`config.mk`:
```
export PLATFORM = ihp-sg13g2
export DESIGN_NAME = branch_hazard_ctrl_flat
export DESIGN_NICKNAME = d
export VERILOG_FILES = /design/src/rtl/branch_hazard_ctrl_pkg.sv /design/src/rtl/branch_hazard_ctrl_if.sv /design/src/rtl/branch_hazard_ctrl_hazard_match.sv /design/src/rtl/branch_hazard_ctrl.sv /design/src/flat_wrapper.sv
export SDC_FILE = /design/constraint.sdc
export NUM_CORES = 1
export LEC_CHECK = 0
export BUFFER_PORTS_ARGS = -buffer_cell sg13g2_buf_4
export CAP_MARGIN = 40
export CORE_MARGIN = 24
export CORE_UTILIZATION = 39
export CTS_CLUSTER_SIZE = 7
export DETAILED_ROUTE_END_ITERATION = 10
export GPL_TIMING_DRIVEN = 0
export HOLD_SLACK_MARGIN = 0.12
export PLACE_DENSITY = 0.79
export SYNTH_ARGS = -nofsm -noshare
export SYNTH_HDL_FRONTEND = slang
export SYNTH_SLANG_ARGS = --single-unit
```
`constraint.sdc`:
```
create_clock -name clk -period 1.15 [get_ports clk]
set_input_delay 0.23 -clock clk [delete_from_list [all_inputs] [get_ports clk]]
set_output_delay 0.23 -clock clk [all_outputs]
set_load 0.01 [all_outputs]
```
`src/rtl/branch_hazard_ctrl_pkg.sv`:
```
// Shared pipeline constants and types for the ID-stage branch hazard controller.
// The optional stall-cycle counter is built only when BRANCH_HAZARD_PERF_EN is defined.
`ifndef BRANCH_HAZARD_CONSTANTS_SV
`define BRANCH_HAZARD_CONSTANTS_SV
`define OPCODE_SIZE     7
`define REGFILE_LOGSIZE 5
`define BTYPE_OP        7'b1100011
`define JALR_OP         7'b1100111
`define FWD_RF          2'b00
`define FWD_MEM         2'b01
`define FWD_WB          2'b10
`endif

package branch_hazard_ctrl_pkg;
  localparam int OPCODE_W = `OPCODE_SIZE;
  localparam int REG_W    = `REGFILE_LOGSIZE;

  localparam logic [OPCODE_W-1:0] BTYPE_OP = `BTYPE_OP;
  localparam logic [OPCODE_W-1:0] JALR_OP  = `JALR_OP;

  localparam logic [1:0] FWD_RF  = `FWD_RF;
  localparam logic [1:0] FWD_MEM = `FWD_MEM;
  localparam logic [1:0] FWD_WB  = `FWD_WB;

  typedef enum logic {
    IDLE  = 1'b0,
    STALL = 1'b1
  } bhc_state_e;
endpackage

```
`src/rtl/branch_hazard_ctrl_if.sv`:
```
// Decode-side hazard bus: pipeline register destinations in, stall/forward selects out.
interface branch_hazard_ctrl_if;
  import branch_hazard_ctrl_pkg::*;

  logic                id_valid;
  logic [OPCODE_W-1:0] id_opcode;
  logic [REG_W-1:0]    id_rs1;
  logic [REG_W-1:0]    id_rs2;
  logic [REG_W-1:0]    ex_rd;
  logic                ex_wr_en;
  logic                ex_is_load;
  logic [REG_W-1:0]    mem_rd;
  logic                mem_wr_en;
  logic                mem_is_load;
  logic [REG_W-1:0]    wb_rd;
  logic                wb_wr_en;
  logic                flush;
  logic                stall;
  logic [1:0]          br_fwsel1;
  logic [1:0]          br_fwsel2;
  logic [31:0]         perf_stall_cnt;

  modport master (
    output id_valid, id_opcode, id_rs1, id_rs2,
    output ex_rd, ex_wr_en, ex_is_load,
    output mem_rd, mem_wr_en, mem_is_load,
    output wb_rd, wb_wr_en, flush,
    input  stall, br_fwsel1, br_fwsel2, perf_stall_cnt
  );

  modport slave (
    input  id_valid, id_opcode, id_rs1, id_rs2,
    input  ex_rd, ex_wr_en, ex_is_load,
    input  mem_rd, mem_wr_en, mem_is_load,
    input  wb_rd, wb_wr_en, flush,
    output stall, br_fwsel1, br_fwsel2, perf_stall_cnt
  );
endinterface

```
`src/rtl/branch_hazard_ctrl_hazard_match.sv`:
```
// Source/destination register comparator; x0 never matches.
module hazard_match #(
  parameter int REG_W = 5
) (
  input  logic [REG_W-1:0] rs,
  input  logic [REG_W-1:0] rd,
  input  logic             en,
  output logic             hit
);
  assign hit = en && (rd != '0) && (rs == rd);
endmodule

```
`src/rtl/branch_hazard_ctrl.sv`:
```
// ID-stage branch/jalr hazard controller: stall sequencing and comparator forwarding.
// Define BRANCH_HAZARD_PERF_EN to build the 32-bit stall-cycle counter.
module branch_hazard_ctrl
  import branch_hazard_ctrl_pkg::*;
#(
  parameter int MAX_STALL = 2
) (
  input logic                 clk,
  input logic                 nrst,
  branch_hazard_ctrl_if.slave hz
);
  localparam int CNT_W = $clog2(MAX_STALL + 1);

  generate
    if (MAX_STALL < 2) begin : g_bad_max_stall
      $error("branch_hazard_ctrl: MAX_STALL must be at least 2");
    end
  endgenerate

  bhc_state_e       state_q, state_d;
  logic [CNT_W-1:0] rem_q, rem_d;
  logic [CNT_W-1:0] need;
  logic             stall;
  logic [1:0]       fwsel1, fwsel2;

  logic is_jalr, is_br;
  logic rs1_ex, rs1_mem, rs1_wb, rs2_ex, rs2_mem, rs2_wb;
  logic ex_hit_br, mem_hit_br, ex_hit_any;

  assign is_jalr = (hz.id_opcode == JALR_OP);
  assign is_br   = hz.id_valid && ((hz.id_opcode == BTYPE_OP) || is_jalr);

  hazard_match #(.REG_W(REG_W)) u_rs1_ex  (.rs(hz.id_rs1), .rd(hz.ex_rd),  .en(hz.ex_wr_en),  .hit(rs1_ex));
  hazard_match #(.REG_W(REG_W)) u_rs1_mem (.rs(hz.id_rs1), .rd(hz.mem_rd), .en(hz.mem_wr_en), .hit(rs1_mem));
  hazard_match #(.REG_W(REG_W)) u_rs1_wb  (.rs(hz.id_rs1), .rd(hz.wb_rd),  .en(hz.wb_wr_en),  .hit(rs1_wb));
  hazard_match #(.REG_W(REG_W)) u_rs2_ex  (.rs(hz.id_rs2), .rd(hz.ex_rd),  .en(hz.ex_wr_en),  .hit(rs2_ex));
  hazard_match #(.REG_W(REG_W)) u_rs2_mem (.rs(hz.id_rs2), .rd(hz.mem_rd), .en(hz.mem_wr_en), .hit(rs2_mem));
  hazard_match #(.REG_W(REG_W)) u_rs2_wb  (.rs(hz.id_rs2), .rd(hz.wb_rd),  .en(hz.wb_wr_en),  .hit(rs2_wb));

  // jalr has no rs2 operand, so its rs2 field must not create a branch hazard
  assign ex_hit_br  = rs1_ex  || (rs2_ex  && !is_jalr);
  assign mem_hit_br = rs1_mem || (rs2_mem && !is_jalr);
  assign ex_hit_any = rs1_ex  || rs2_ex;

  function automatic logic [1:0] fwd_sel(input logic mem_hit, input logic wb_hit,
                                         input logic mem_ld);
    if (mem_hit && !mem_ld) return FWD_MEM;
    if (wb_hit)             return FWD_WB;
    return FWD_RF;
  endfunction

  always_comb begin
    need = '0;
    if (is_br && ex_hit_br && hz.ex_is_load)           need = CNT_W'(2);
    else if (is_br && ex_hit_br)                       need = CNT_W'(1);
    else if (is_br && mem_hit_br && hz.mem_is_load)    need = CNT_W'(1);
    else if (hz.id_valid && !is_br && ex_hit_any && hz.ex_is_load) need = CNT_W'(1);
  end

  always_comb begin
    state_d = state_q;
    rem_d   = rem_q;
    stall   = 1'b0;
    if (hz.flush) begin
      state_d = IDLE;
      rem_d   = '0;
    end else begin
      unique case (state_q)
        IDLE: begin
          if (need != '0) stall = 1'b1;
          if (need > CNT_W'(1)) begin
            state_d = STALL;
            rem_d   = need - CNT_W'(1);
          end
        end
        STALL: begin
          stall = 1'b1;
          rem_d = rem_q - CNT_W'(1);
          if (rem_q <= CNT_W'(1)) state_d = IDLE;
        end
        default: begin
          state_d = IDLE;
          rem_d   = '0;
        end
      endcase
    end
  end

  always_ff @(posedge clk) begin
    if (!nrst) begin
      state_q <= IDLE;
      rem_q   <= '0;
    end else begin
      state_q <= state_d;
      rem_q   <= rem_d;
    end
  end

  always_comb begin
    fwsel1 = FWD_RF;
    fwsel2 = FWD_RF;
    if (is_br && !stall) begin
      fwsel1 = fwd_sel(rs1_mem, rs1_wb, hz.mem_is_load);
      if (!is_jalr) fwsel2 = fwd_sel(rs2_mem, rs2_wb, hz.mem_is_load);
    end
  end

  assign hz.stall     = stall;
  assign hz.br_fwsel1 = fwsel1;
  assign hz.br_fwsel2 = fwsel2;

`ifdef BRANCH_HAZARD_PERF_EN
  logic [31:0] perf_q;

  always_ff @(posedge clk) begin
    if (!nrst)      perf_q <= '0;
    else if (stall) perf_q <= perf_q + 32'd1;
  end

  assign hz.perf_stall_cnt = perf_q;
`else
  assign hz.perf_stall_cnt = '0;
`endif
endmodule

```
`src/flat_wrapper.sv`:
```
// flat-port wrapper written by rule: the top's interface ports become plain ports
module branch_hazard_ctrl_flat import branch_hazard_ctrl_pkg::*;
#(
  parameter int MAX_STALL = 2
)
  (clk, nrst, hz_id_valid, hz_id_opcode, hz_id_rs1, hz_id_rs2, hz_ex_rd, hz_ex_wr_en, hz_ex_is_load, hz_mem_rd, hz_mem_wr_en, hz_mem_is_load, hz_wb_rd, hz_wb_wr_en, hz_flush, hz_stall, hz_br_fwsel1, hz_br_fwsel2, hz_perf_stall_cnt);
  branch_hazard_ctrl_if hz_i ();
  input logic clk;
  input logic nrst;
  input wire logic [$bits(hz_i.id_valid)-1:0] hz_id_valid;
  input wire logic [$bits(hz_i.id_opcode)-1:0] hz_id_opcode;
  input wire logic [$bits(hz_i.id_rs1)-1:0] hz_id_rs1;
  input wire logic [$bits(hz_i.id_rs2)-1:0] hz_id_rs2;
  input wire logic [$bits(hz_i.ex_rd)-1:0] hz_ex_rd;
  input wire logic [$bits(hz_i.ex_wr_en)-1:0] hz_ex_wr_en;
  input wire logic [$bits(hz_i.ex_is_load)-1:0] hz_ex_is_load;
  input wire logic [$bits(hz_i.mem_rd)-1:0] hz_mem_rd;
  input wire logic [$bits(hz_i.mem_wr_en)-1:0] hz_mem_wr_en;
  input wire logic [$bits(hz_i.mem_is_load)-1:0] hz_mem_is_load;
  input wire logic [$bits(hz_i.wb_rd)-1:0] hz_wb_rd;
  input wire logic [$bits(hz_i.wb_wr_en)-1:0] hz_wb_wr_en;
  input wire logic [$bits(hz_i.flush)-1:0] hz_flush;
  output wire logic [$bits(hz_i.stall)-1:0] hz_stall;
  output wire logic [$bits(hz_i.br_fwsel1)-1:0] hz_br_fwsel1;
  output wire logic [$bits(hz_i.br_fwsel2)-1:0] hz_br_fwsel2;
  output wire logic [$bits(hz_i.perf_stall_cnt)-1:0] hz_perf_stall_cnt;
  assign hz_i.id_valid = hz_id_valid;
  assign hz_i.id_opcode = hz_id_opcode;
  assign hz_i.id_rs1 = hz_id_rs1;
  assign hz_i.id_rs2 = hz_id_rs2;
  assign hz_i.ex_rd = hz_ex_rd;
  assign hz_i.ex_wr_en = hz_ex_wr_en;
  assign hz_i.ex_is_load = hz_ex_is_load;
  assign hz_i.mem_rd = hz_mem_rd;
  assign hz_i.mem_wr_en = hz_mem_wr_en;
  assign hz_i.mem_is_load = hz_mem_is_load;
  assign hz_i.wb_rd = hz_wb_rd;
  assign hz_i.wb_wr_en = hz_wb_wr_en;
  assign hz_i.flush = hz_flush;
  assign hz_stall = hz_i.stall;
  assign hz_br_fwsel1 = hz_i.br_fwsel1;
  assign hz_br_fwsel2 = hz_i.br_fwsel2;
  assign hz_perf_stall_cnt = hz_i.perf_stall_cnt;
  branch_hazard_ctrl #(.MAX_STALL(MAX_STALL)) u_core (.clk(clk), .nrst(nrst), .hz(hz_i));
endmodule
```
==> results by group, run 1 <==
Status
  • Outcome: complete, but fails checks
  • Violated checks: negative setup slack

Finish
  • Area of the multi-input gates: 1220 um2
  • Area taken by flip-flops and latches: approximately 150 um2
  • Antenna Cells: 0
  • Filler instances: 190
  • Fin area: 2890 um2
  • Share of cells above drive strength 1: between 20% and 30%
  • Layout area overhead: 86.8%
  • Final Util: 76.0%
  • Final #Nets: around 280

Power
  • P_leak: 79.7 nW
  • P per Cell Area: between 150 and 200 nW/um2
  • Logic pwr share: a little under three fifths
  • Worst vdd ir: around 960 uV
  • Sequential Power Share: between 20% and 30%
  • Sw Ratio: around 30%
  • Power share of the clock group: around 16%
  • Int Power: approximately 0.00036 W
  • Sw power: 0.000155 W

CTS
  • Max Buffers Root-to-Sink: 2
  • Clock sinks: 3
  • Num CTS Buffers: 3
  • Root Buffer: buf_2
  • Clock-pin slew on the worst setup and hold paths: approximately 30 ps
  • H-tree Lvls: 1
  • Clock Latency Late Sink: roughly 130 ps
  • TritonCTS clock tree: built
  • Hold Buf Count CTS: 0

STA
  • Period utilization: 119%
  • Worst Slack Setup Final: -216 ps
  • Count of final hold-check violations: 0
  • TNS Setup: -1010 ps
  • Finish-stage setup viols: 5
  • Max-fanout violation count: 0
  • Worst-Margin Slew: 173 ps
  • Post-layout minimum cycle time: roughly 1400 ps
  • Clock skew: 1.73 ps
  • Slew margin rel.: between 90% and 100%
  • Fin. max-slew vios: 0
  • Highest clock rate: 732 MHz
  • Hold Slack: roughly 320 ps
  • RSZ-0062 raised after global routing: true

Global routing
  • Aggregate global-route resource usage: 6.66%
  • Number of antenna violations at the first check in global routing: 0
  • Grt total ovfl: 0
  • Vias in the first global route: between 1000 and 1500
  • Largest net degree at the start of global routing: 9
  • Global-route wire length before repair: 8810 um

Synthesis
  • Register area share after synthesis: approximately a tenth
  • Mapped cell area: about 1500 um2
  • FF+latch count, synth: 3
  • Syn Area/Cell: 11.2 um2
  • Mapped Cells: between 100 and 150
  • Yosys cell types: 29
  • Synth warnings: 1

Place
  • Place WS: -327 ps
  • Routability Congestion: approximately 0.53
  • Port Buffers: between 40 and 50
  • DP HPWL: 5040 um
  • Post-DP Area: between 2000 and 2500 um2

Detailed routing
  • Avg WL per Cell: between 20 and 30 um
  • Vias: ~1200
  • DR iter-0 viols: 91
  • Via density: 4.94
  • Post-route DRC: 0
  • DRT Pass-1 Iters: 4
  • Drt total wl: 6040 um
  • Final antenna-violating net count: 0

Worst hold path
  • Worst hold path type: reg -> reg
  • Hold path start: u_core.rem_q[1]

Die
  • Initial Utilization: about two fifths
  • Boundary Pins: between 70 and 80
  • DIE AREA: 12300 um2
  • Die height: 111 um
  • Die X: 111 um
  • N_taps: 0
  • Row cnt: 16
  • CORE AREA: roughly 3800 um2

Worst setup path
  • Reg2reg start: u_core.state_q
  • CP Capture Point: hz_br_fwsel2[0]
  • Reg2Reg Capture Point: u_core.rem_q[1]
  • Reg-to-reg slack, setup: between 400 and 500 ps
  • CP startpoint kind: input port
  • Crit. Startpoint: hz_id_opcode[5]
  • CP Max Fanout: 3
  • Crit Path Category: in -> out
  • R2r worst-path depth: 3
  • CP endpoint kind: output pin
  • Worst EP required: just over 900 ps
  • Worst path arrival time: around 1100 ps

Job
  • Max_cap viols: 0
## power by group through the flow
stage	Combinational (W)	Sequential, W	Clock, W
floorplan	0.000123	0.000143	0
global placement	0.000229	0.000143	0
detailed placement	0.000237	0.000143	0
CTS	0.000274	0.000141	0.0000836
global route	0.000321	0.000141	0.0000923
finish	0.000295	0.000141	0.0000819
## synthesized netlist by cell type
cell | number | area, um2
buf_1 | 32 | 232
xor2_1 | 23 | 334
xnor2_1 | 7 | 102
nor3_1 | 6 | 54.4
nor4_1 | 6 | 65.3
inv_1 | 5 | 27.2
nand3_1 | 5 | 45.4
nor2_1 | 5 | 36.3
nor2b_1 | 5 | 45.4
a21o_1 | 4 | 50.8
nand4_1 | 4 | 43.5
o21ai_1 | 4 | 36.3
a21oi_1 | 3 | 27.2
dfrbpq_1 | 3 | 147
nand2_1 | 3 | 21.8
nand2b_1 | 3 | 27.2
a22oi_1 | 2 | 21.7
and2_1 | 2 | 18.1
and3_1 | 2 | 25.4
and4_1 | 2 | 29.0
nand3b_1 | 2 | 25.4
nor4_2 | 2 | 43.5
or2_1 | 2 | 18.1
and3_2 | 1 | 12.7
nor3_2 | 1 | 16.3
or3_1 | 1 | 12.7
or4_1 | 1 | 14.5
tiehi | 1 | 7.26
tielo | 1 | 7.26
## cell type report
| type | instances | share of cell area (%) |
|---|---|---|
| multi-input cells | 96 | 42.4 |
| repair buffers | 60 | 33.6 |
| tie cells | 35 | 8.79 |
| plain buffers | 32 | 8.04 |
| flip-flops and latches | 3 | 5.08 |
| clock buffers | 3 | 0.942 |
| inverters | 5 | 0.942 |
| clock inverters | 1 | 0.188 |
## logic make-up (layout without fill, tap and decap cells)
group           count (synthesis)  after routing  share of synthesized area, %
buf+inv                        37            101                          16.8
xor+xnor                       30             30                          28.1
compound gates                 13             13                          8.79
simple gates                   53             53                          35.9
flops                           3              3                          9.50
other cells                     2             35                         0.938
## layer usage
metal	wire, um	track usage [%]
Metal5	8	0
Metal4	231	0.270
Metal3	1950	7.72
Metal2	3850	20.3
## registers in the layout, summed over array words and instances, names as in the netlist
register,count
u_core.state_q,1
u_core.rem_q,2
## placed cells by master, fill, tap and decap left out
cell and instances:
nand3b_1 2, and3_1 2, tiehi 3, and2_1 2
tielo 32, or4_1 1, a21oi_1 1, buf_1 42
and4_1 2, buf_16 4, buf_4 34, o21ai_1 4
or3_1 1, nand4_1 4, nor3_1 4, nor3_2 3
nor2b_1 3, buf_2 7, nor2_1 5, inv_1 6
a22oi_1 2, or2_1 2, nand2_1 3, a21oi_2 2
nor2b_2 2, nand2b_1 3, nor4_2 8, and3_2 1
xnor2_1 7, a21o_1 4, dfrbpq_1 3, nand3_1 5
xor2_1 23, buf_8 8
## per-stage QoR
stage | power [W] | cells
after global routing | 0.000554 | 235
after global placement | 0.000372 | 216
after detailed placement | 0.000380 | 216
after CTS | 0.000499 | 236
final | 0.000518 | 235
after floorplan | 0.000266 | 171
## worst min path at each step
stage	to	cells after the start	slack [ps]
global placement	u_core.state_q	2	300
CTS	u_core.state_q	2	320
finish	u_core.state_q	2	320
floorplan	u_core.state_q	2	280
detailed placement	u_core.state_q	2	320
global route	u_core.state_q	2	340
## worst max-delay path: stages
cell and delay, ps:
buf_8 50, nor2b_2 100, nand4_1 180, nand4_1 100, a21oi_2 100, buf_8 100, nor4_2 150, buf_4 130
## what timing repair did
| item | in CTS | in global routing |
|---|---|---|
| gates resized for setup | 26 | 3 |
| endpoints found under the setup margin | 5 | 8 |
| setup buffers | 17 | 5 |
| pin swaps | 19 | 12 |
No activity file was read; power rests on OpenSTA's default activity.
==> run 2: changes to the inputs <==
--- a/config.mk
+++ b/config.mk
@@ -7,13 +7,15 @@
 export LEC_CHECK = 0
 export BUFFER_PORTS_ARGS = -buffer_cell sg13g2_buf_4
 export CAP_MARGIN = 40
+export CELL_PAD_IN_SITES_DETAIL_PLACEMENT = 0
+export CELL_PAD_IN_SITES_GLOBAL_PLACEMENT = 1
 export CORE_MARGIN = 24
-export CORE_UTILIZATION = 39
+export CORE_UTILIZATION = 26
 export CTS_CLUSTER_SIZE = 7
 export DETAILED_ROUTE_END_ITERATION = 10
 export GPL_TIMING_DRIVEN = 0
 export HOLD_SLACK_MARGIN = 0.12
-export PLACE_DENSITY = 0.79
+export PLACE_DENSITY_LB_ADDON = 0.1
 export SYNTH_ARGS = -nofsm -noshare
 export SYNTH_HDL_FRONTEND = slang
 export SYNTH_SLANG_ARGS = --single-unit
==> results by group, run 2 (same netlist as run 1, synthesis figures left out) <==
Detailed routing
  • Post-route DRC: 0 (unchanged)
  • Metal4 wire length: 26 um (-89%)
  • Vias: 1066 (-8.3%)
  • Via density: 4.58 (-7.5%)
  • WL Metal2: 2870 um (-26%)
  • Routed Metal3 length: 2660 um (+36%)
  • Drt total wl: 5550 um (-8.1%)
  • Final antenna-violating net count: 0 (unchanged)
  • Avg WL per Cell: 23.8 um (-7.3%)
  • DRT Pass-1 Iters: 4 (unchanged)
  • Top Metal Used: Metal4
  • DR iter-0 viols: 39 (-57%)

Finish
  • Largest register FFs: 2 (unchanged)
  • Share of cells above drive strength 1: 30.0% (+0.68 points)
  • Final Util: 50.9% (-25 points)
  • Layout area overhead: 81.4%
  • Top register by number of flip-flops: u_core.rem_q
  • Non-filler cells, final: 233 (-0.85%)
  • Antenna Cells: 0 (unchanged)
  • Leading cell types in the layout, fill and taps excluded: 41 x buf_1, 41 x buf_4, 32 x tielo
  • Top flop regs: u_core.rem_q x2, u_core.state_q x1
  • Final #Nets: 275 (-0.72%)

STA
  • Finish-stage setup viols: 5 (unchanged)
  • RSZ-0062 raised after global routing: true
  • Worst Slack Setup Final: -199 ps (+16.6 ps)
  • Count of final hold-check violations: 0 (unchanged)
  • Period utilization: 117% (-1.4 points)
  • Post-layout minimum cycle time: 1350 ps (-16.6 ps)
  • Worst-Margin Slew: 145 ps (-28.0 ps)
  • Hold Slack: 303 ps (-18.5 ps)
  • Fin. max-slew vios: 0 (unchanged)
  • Max-fanout violation count: 0 (unchanged)
  • Slew margin rel.: 94.2% (+1.1 points)
  • Highest clock rate: 741 MHz (+1.2%)
  • Clock skew: 2.92 ps (+1.19 ps)

Status
  • Violated checks: negative setup slack
  • Outcome: complete, but fails checks

Die
  • CORE AREA: 5520 um2 (+45%)
  • Initial Utilization: 28.1% (-13 points)
  • DIE AREA: 15700 um2 (+27%)
  • Die height: 125 um (+13%)
  • Die X: 125 um (+13%)
  • Row cnt: 19 (+3)
  • N_taps: 0 (unchanged)
  • Boundary Pins: 78 (unchanged)

Worst hold path
  • Worst hold path type: reg -> reg

Worst setup path
  • Reg2Reg Capture Point: u_core.rem_q[1]
  • Crit. Startpoint: hz_id_opcode[0]
  • Worst EP required: 920 ps (about the same)
  • Reg2reg start: u_core.state_q
  • Reg-to-reg slack, setup: 470 ps (+30 ps)
  • CP endpoint kind: output pin
  • Worst path arrival time: 1120 ps (-20 ps)
  • CP Max Fanout: 4 (+1)
  • Crit Path Category: in -> out
  • CP startpoint kind: input port
  • R2r worst-path depth: 3 (unchanged)
  • CP Capture Point: hz_br_fwsel2[0]

CTS
  • Clock Latency Late Sink: 150 ps (+20 ps)
  • Num CTS Buffers: 3 (unchanged)
  • Root Buffer: buf_4
  • Max Buffers Root-to-Sink: 2 (unchanged)
  • TritonCTS clock tree: built
  • Clock-pin slew on the worst setup and hold paths: 30 ps (about the same)
  • Clock sinks: 3 (unchanged)
  • Hold Buf Count CTS: 0 (unchanged)
  • H-tree Lvls: 1 (unchanged)

Global routing
  • Number of antenna violations at the first check in global routing: 0 (unchanged)
  • Global-route wire length before repair: 8490 um (-3.7%)
  • Grt total ovfl: 0 (unchanged)
  • Vias in the first global route: 1170 (+1.5%)
  • Aggregate global-route resource usage: 4.96% (-1.7 points)
  • Largest net degree at the start of global routing: 9 (unchanged)

Place
  • Port Buffers: 45 (unchanged)
  • Routability Congestion: 0.551 (+4.0%)
  • DP HPWL: 5010 um (-0.66%)
  • Place WS: -352 ps (-24.9 ps)
  • DP Cell Count: 216 (unchanged)

Power
  • P per Cell Area: 197 nW/um2 (+9.7%)
  • Worst vdd ir: 1180 uV (+23%)
  • Pwr Total: 0.000552 W (+6.6%)
  • P_leak: 187 nW (+140%)

Job
  • Max_cap viols: 0 (unchanged)
[run 2: cell count changes in the layout (fill, tap and decap cells not counted), sizes merged]
cell  change
buf       -2
[run 2: area by class of cell]
class                      count  area, um2
clock buffer                   3       43.5
buffer                        32        232
clock inverter                 1       5.44
timing repair buffer          58        862
multi-input combinational     96       1240
fill                         348       2710
sequential                     3        147
tie                           35        254
inverter                       5       27.2
[run 2: per-stage QoR]
stage               setup TNS, ps  area (um2)
finish                       -945        2810
global route                -1310        2810
CTS                          -857        2760
detailed placement          -1600        2440
global placement            -1510        2440
floorplan                   -62.9        1790
[run 2: repair_timing]
item | 4_1_cts | 5_1_grt
pin swaps | 18 | 5
endpoints found under the setup margin | 5 | 5
setup buffers | 9 | 4
gates resized for setup | 21 | 3
[run 2: report_power, final]
group	switching (W)	internal (W)	total, W
sequential	0.00000000546	0.000141	0.000141
clock	0.0000364	0.0000972	0.000134
combinational	0.000123	0.000154	0.000277
total	0.000159	0.000393	0.000552
[run 2: metal layers]
layer	up-vias	global-route usage, %
Metal1	599	-
Metal2	458	11.9
Metal3	9	8.36
Metal4	0	0
Metal5	-	0
[run 2: how the worst min path moves through the flow]
stage	depth (start not counted)	slack [ps]	to	startpoint
3_5_place_dp	2	300	u_core.state_q	u_core.rem_q[1]
5_1_grt	2	330	u_core.state_q	u_core.rem_q[1]
6_report	2	300	u_core.state_q	u_core.rem_q[1]
4_1_cts	2	300	u_core.state_q	u_core.rem_q[1]
3_3_place_gp	2	290	u_core.state_q	u_core.rem_q[1]
2_1_floorplan	2	280	u_core.state_q	u_core.rem_q[1]
[run 2: critical path, cell delays in order]
cell and delay (ps):
buf_4 60, and2_1 100, nand4_1 110, buf_2 110
nand4_1 60, a21oi_2 90, buf_1 90, nor4_2 140
buf_4 130
